### config.mk
export PLATFORM = ihp-sg13g2
export DESIGN_NAME = regfile_sb_flat
export DESIGN_NICKNAME = d
export VERILOG_FILES = /design/src/rtl/regfile_sb_if.sv /design/src/rtl/regfile_sb.sv /design/src/flat_wrapper.sv
export SDC_FILE = /design/constraint.sdc
export NUM_CORES = 2
export LEC_CHECK = 0
export ABC_AREA = 1
export BUFFER_PORTS_ARGS = -buffer_cell sg13g2_buf_2
export CORE_ASPECT_RATIO = 0.6
export CORE_MARGIN = 20
export CORE_UTILIZATION = 35
export DETAILED_ROUTE_END_ITERATION = 6
export SLEW_MARGIN = 20
export SYNTH_ARGS = -nofsm -noshare
export SYNTH_HDL_FRONTEND = slang
export SYNTH_SLANG_ARGS = --single-unit
### constraint.sdc
create_clock -name clk -period 2.2 [get_ports clk]
set_clock_uncertainty 0.1 [all_clocks]
set_input_delay 0.11 -clock clk [delete_from_list [all_inputs] [get_ports clk]]
set_output_delay 0.11 -clock clk [all_outputs]
set_load 0.005 [all_outputs]
### src/rtl/regfile_sb_if.sv
// Decode/writeback-facing bundle of the scoreboarded register file.
// The master modport is the pipeline side; the slave modport is the register file itself.
interface regfile_sb_if #(
    parameter int DATA_W = 32,
    parameter int ADDR_W = 5,
    parameter int NRD    = 2
);
    logic [NRD*ADDR_W-1:0] rd_addr;
    logic [NRD*DATA_W-1:0] rd_data;
    logic [NRD-1:0]        rd_busy;
    logic                  issue_en;
    logic [ADDR_W-1:0]     issue_addr;
    logic                  issue_ready;
    logic                  wr_en;
    logic [ADDR_W-1:0]     wr_addr;
    logic [DATA_W-1:0]     wr_data;
    logic                  sb_err;

    modport master (
        output rd_addr, issue_en, issue_addr, wr_en, wr_addr, wr_data,
        input  rd_data, rd_busy, issue_ready, sb_err
    );

    modport slave (
        input  rd_addr, issue_en, issue_addr, wr_en, wr_addr, wr_data,
        output rd_data, rd_busy, issue_ready, sb_err
    );
endinterface

### src/rtl/regfile_sb.sv
// Scoreboarded register file: NRD combinational reads (0 cycles), writes/counters land next edge; writeback bypass under GRF_BYPASS_EN.
// Backpressure: issue_ready drops while the destination's pending counter is saturated; decode holds the issue.
module regfile_sb #(
    parameter int DATA_W = 32,
    parameter int ADDR_W = 5,
    parameter int NRD    = 2,
    parameter int PEND_W = 2
) (
    input  logic        clk,
    input  logic        reset,
    regfile_sb_if.slave bus
);
    localparam int DEPTH = 1 << ADDR_W;
    localparam logic [PEND_W-1:0] PMAX = '1;

    logic [DATA_W-1:0] mem [DEPTH];
    logic [PEND_W-1:0] cnt [DEPTH];
    logic              sb_err_q;

    logic              issue_acc;
    logic              retire;
    logic              same_reg;
    logic [NRD*DATA_W-1:0] rd_data_c;
    logic [NRD-1:0]        rd_busy_c;
    logic [ADDR_W-1:0]     ra;

    assign bus.issue_ready = (bus.issue_addr == '0) || (cnt[bus.issue_addr] != PMAX);
    assign issue_acc       = bus.issue_en && bus.issue_ready && (bus.issue_addr != '0);
    assign retire          = bus.wr_en && (bus.wr_addr != '0);
    assign same_reg        = issue_acc && retire && (bus.issue_addr == bus.wr_addr);

    always_ff @(posedge clk or negedge reset) begin
        if (!reset) begin
            for (int r = 0; r < DEPTH; r++) begin
                mem[r] <= '0;
                cnt[r] <= '0;
            end
            sb_err_q <= 1'b0;
        end else begin
            if (retire) begin
                mem[bus.wr_addr] <= bus.wr_data;
                if (cnt[bus.wr_addr] == '0) begin
                    sb_err_q <= 1'b1;
                end
            end
            // Issue and retire on one register cancel, except an underflowing retire leaves the new issue pending.
            if (same_reg) begin
                if (cnt[bus.wr_addr] == '0) begin
                    cnt[bus.wr_addr] <= PEND_W'(1);
                end
            end else begin
                if (issue_acc) begin
                    cnt[bus.issue_addr] <= cnt[bus.issue_addr] + 1'b1;
                end
                if (retire && (cnt[bus.wr_addr] != '0)) begin
                    cnt[bus.wr_addr] <= cnt[bus.wr_addr] - 1'b1;
                end
            end
        end
    end

    always_comb begin
        rd_data_c = '0;
        rd_busy_c = '0;
        ra        = '0;
        for (int i = 0; i < NRD; i++) begin
            ra = bus.rd_addr[i*ADDR_W +: ADDR_W];
            if (ra != '0) begin
                rd_data_c[i*DATA_W +: DATA_W] = mem[ra];
                rd_busy_c[i]                  = (cnt[ra] != '0);
`ifdef GRF_BYPASS_EN
                // The retiring write is forwarded; busy reflects the counter after this retire.
                if (retire && (ra == bus.wr_addr)) begin
                    rd_data_c[i*DATA_W +: DATA_W] = bus.wr_data;
                    rd_busy_c[i] = (cnt[ra] > PEND_W'(1)) ||
                                   (issue_acc && (bus.issue_addr == ra));
                end
`endif
            end
        end
    end

    assign bus.rd_data = rd_data_c;
    assign bus.rd_busy = rd_busy_c;
    assign bus.sb_err  = sb_err_q;
endmodule
### src/flat_wrapper.sv
// flat-port wrapper written by rule: the top's interface ports become plain ports
module regfile_sb_flat 
#(
    parameter int DATA_W = 32,
    parameter int ADDR_W = 5,
    parameter int NRD    = 2,
    parameter int PEND_W = 2
)
  (clk, reset, bus_rd_addr, bus_issue_en, bus_issue_addr, bus_wr_en, bus_wr_addr, bus_wr_data, bus_rd_data, bus_rd_busy, bus_issue_ready, bus_sb_err);
  regfile_sb_if #(.DATA_W(DATA_W), .ADDR_W(ADDR_W), .NRD(NRD)) bus_i ();
  input  logic clk;
  input  logic reset;
  input wire logic [$bits(bus_i.rd_addr)-1:0] bus_rd_addr;
  input wire logic [$bits(bus_i.issue_en)-1:0] bus_issue_en;
  input wire logic [$bits(bus_i.issue_addr)-1:0] bus_issue_addr;
  input wire logic [$bits(bus_i.wr_en)-1:0] bus_wr_en;
  input wire logic [$bits(bus_i.wr_addr)-1:0] bus_wr_addr;
  input wire logic [$bits(bus_i.wr_data)-1:0] bus_wr_data;
  output wire logic [$bits(bus_i.rd_data)-1:0] bus_rd_data;
  output wire logic [$bits(bus_i.rd_busy)-1:0] bus_rd_busy;
  output wire logic [$bits(bus_i.issue_ready)-1:0] bus_issue_ready;
  output wire logic [$bits(bus_i.sb_err)-1:0] bus_sb_err;
  assign bus_i.rd_addr = bus_rd_addr;
  assign bus_i.issue_en = bus_issue_en;
  assign bus_i.issue_addr = bus_issue_addr;
  assign bus_i.wr_en = bus_wr_en;
  assign bus_i.wr_addr = bus_wr_addr;
  assign bus_i.wr_data = bus_wr_data;
  assign bus_rd_data = bus_i.rd_data;
  assign bus_rd_busy = bus_i.rd_busy;
  assign bus_issue_ready = bus_i.issue_ready;
  assign bus_sb_err = bus_i.sb_err;
  regfile_sb #(.DATA_W(DATA_W), .ADDR_W(ADDR_W), .NRD(NRD), .PEND_W(PEND_W)) u_core (.clk(clk), .reset(reset), .bus(bus_i));
endmodule
==> results.json <==
{
  "irDropWorstVdd_mv": 22.3,
  "die-area_um2": 365000,
  "status": "finished clean",
  "timing.final.crit_period_ps": 2140,
  "end_kind": "output pin",
  "synth.most_common_cell": "a21oi_1",
  "wl_per_cell_um": 41.4,
  "power_mw": 63.6,
  "clk_path_buf_depth": 4,
  "max_freq_mhz": 468,
  "worstPathArrival_ps": 1930,
  "synth_top_area_frac": 0.466,
  "dpl_cell_area_um2": 123000,
  "die_w_um": 767,
  "overflow": 0,
  "drt_iter0_markers": 5543,
  "synth_ff_type": "dfrbpq_1",
  "grt_antenna_before_repair": 8,
  "postSynthCellCount": 8017,
  "drv_fanout": 0,
  "layout.nets": 9314,
  "cp_max_fo": 8,
  "setup_viol": 0,
  "cts-buffers-inserted": 173,
  "r2r_start": "u_core.cnt[2]$_DFFE_PN0P_",
  "p_leak_nw": 12200,
  "dpl.cell_count": 9051,
  "die_h_um": 476,
  "fillers": 19100,
  "postCtsSetupRepairBufs": 0,
  "root_buffer": "buf_16",
  "cts_tree": "built",
  "grt_max_degree": 9,
  "finalNonFillerCells": 9279,
  "worst_pin_slew_ps": 535,
  "drt_pre_antenna_iters": 6,
  "gp_congestion": 0.604,
  "rr_worst_depth": 18,
  "hold_class": "primary input to flop",
  "cp-start-kind": "primary input",
  "yosysUniqueCellTypes": 33,
  "cts-htree-levels": 5,
  "yosys.area.top_type": "dfrbpq_1",
  "slew_headroom": 0.787,
  "hp-start": "bus_wr_data[23]",
  "tns_ps": 0,
  "area_delta_synth_final_pct": 18.6,
  "initial_core_util": 0.354,
  "rows": 114,
  "drc": 0,
  "grt_pass1_vias": 64800,
  "synth_area_um2": 111000,
  "ys_seq_area_frac": 0.466,
  "io_pins": 124,
  "seq_area_um2": 51700,
  "synth_nets": 8073,
  "dp_hpwl_mm": 307,
  "holdWs_ps": 105,
  "drv_cap": 0,
  "tapCellCount": 0,
  "finalMaxSlewViolations": 0,
  "synth_area_per_cell_um2": 13.8,
  "multiInputGateArea_um2": 49000,
  "gr-usage-all-layers": 0.130,
  "fin_crit_sh": 0.971,
  "synth_warnings": 1,
  "routed_wl_mm": 384,
  "synth_area_leaders": "dfrbpq_1, a21oi_1, o21ai_1, nand2_1, nor2_1",
  "crit_type": "primary input to output pin",
  "drtAntennaViolNets": 0,
  "core_um2": 313000,
  "design_area_um2": 132000,
  "hold_viol_final": 0,
  "clk_latency_ps": 390,
  "drt-vias-per-instance": 7.18,
  "worstSetupStartpoint": "bus_rd_addr[3]",
  "synth_seq_cells": 1055,
  "num_vias": 66700,
  "powerDensity_nw_per_um2": 483,
  "grt_pass1_wl_mm": 541,
  "port_buffers": 123,
  "synth_common_cells": "a21oi_1, o21ai_1, nand2_1",
  "whs_path_depth": 4,
  "cts.sinks": 1055,
  "required_ps": 1990,
  "drive_above_1_share": 0.114,
  "clk_pin_slew_worst_paths_ps": 30
}
sequential cells by signal, indices dropped and copies added, names as in the netlist:
register           flops
u_core.bus.sb_err      1
u_core.mem           992
u_core.cnt            62
cell usage in the layout, fill, tap and decap left out, drive strengths merged:
cell / count
nand3: 232
nand3b: 3
nor2b: 22
dfrbpq: 1055
a221oi: 73
nand4: 24
inv: 541
nor3: 125
buf: 2065
o21ai: 1129
nor2: 736
a21o: 13
antennanp: 10
xor2: 2
mux2: 8
nand2: 1138
xnor2: 4
a22oi: 451
nand2b: 248
dlygate4sd3: 33
a21oi: 1308
nor4: 51
and3: 3
and2: 5
worst max-delay path: stages:
cell and delay, ps:
buf_2 150, inv_1 390, buf_8 220, buf_2 220, buf_1 160, a221oi_1 60
nor4_1 260, a21oi_1 160, buf_8 120, buf_2 80
metrics by stage:
step | utilization | setup slack [ps]
after floorplan | - | 419
after global placement | 0.391 | -42.4
after detailed placement | 0.391 | -84.7
after CTS | 0.420 | 2.55
after global routing | 0.420 | -11.5
final | 0.420 | 64.5
path summary, 6_finish.rpt:
kind,end,slack (ps)
min,u_core.mem[215]$_DFFE_PN0P_,110
min in group asynchronous,u_core.mem[786]$_DFFE_PN0P_,320
min reg2reg,u_core.mem[705]$_DFFE_PN0P_,190
max reg2reg,u_core.cnt[36]$_DFFE_PN0P_,70
max in group asynchronous,u_core.mem[740]$_DFFE_PN0P_,820
max,bus_rd_data[28],60
routing by layer:
metal   track usage  vias to the layer above  share of wire  routed length (µm)
Metal1            -                    30600              -                   -
Metal2        0.245                    31700           0.38              146000
Metal5      0.00608                        -          0.018                6980
Metal3        0.254                     3988           0.53              202000
Metal4       0.0114                      344          0.075               28800
where the power goes:
| part | internal, mW | switching, mW |
|---|---|---|
| sequential | 31.7 | 2.30 |
| combinational | 4.03 | 6.72 |
| clock | 12.2 | 6.56 |
cells by family (layout without fill, tap and decap cells):
logic type,count (synthesis),after routing,share of synthesized area
xor+xnor,6,6,0.000785
mux,8,8,0.00131
buf+inv,1387,2639,0.0929
flops,1055,1055,0.466
other cells,0,10,0
simple gates,2587,2587,0.184
compound gates,2974,2974,0.255
repair_timing:
action	in CTS	in global routing
gates resized for setup	4	15
setup endpoints to repair	12	36
pin swaps	0	4
hold buffers	33	0
endpoints found under the hold margin	360	0
final cells by class:
class / instances / area share
antenna: 10 / 0.000414
clock inverter: 1 / 0.0000414
sequential: 1055 / 0.393
timing repair buffer: 1913 / 0.148
inverter: 540 / 0.0228
multi-input combinational: 5575 / 0.372
clock buffer: 185 / 0.0638
No activity file was read; power rests on OpenSTA's default activity.
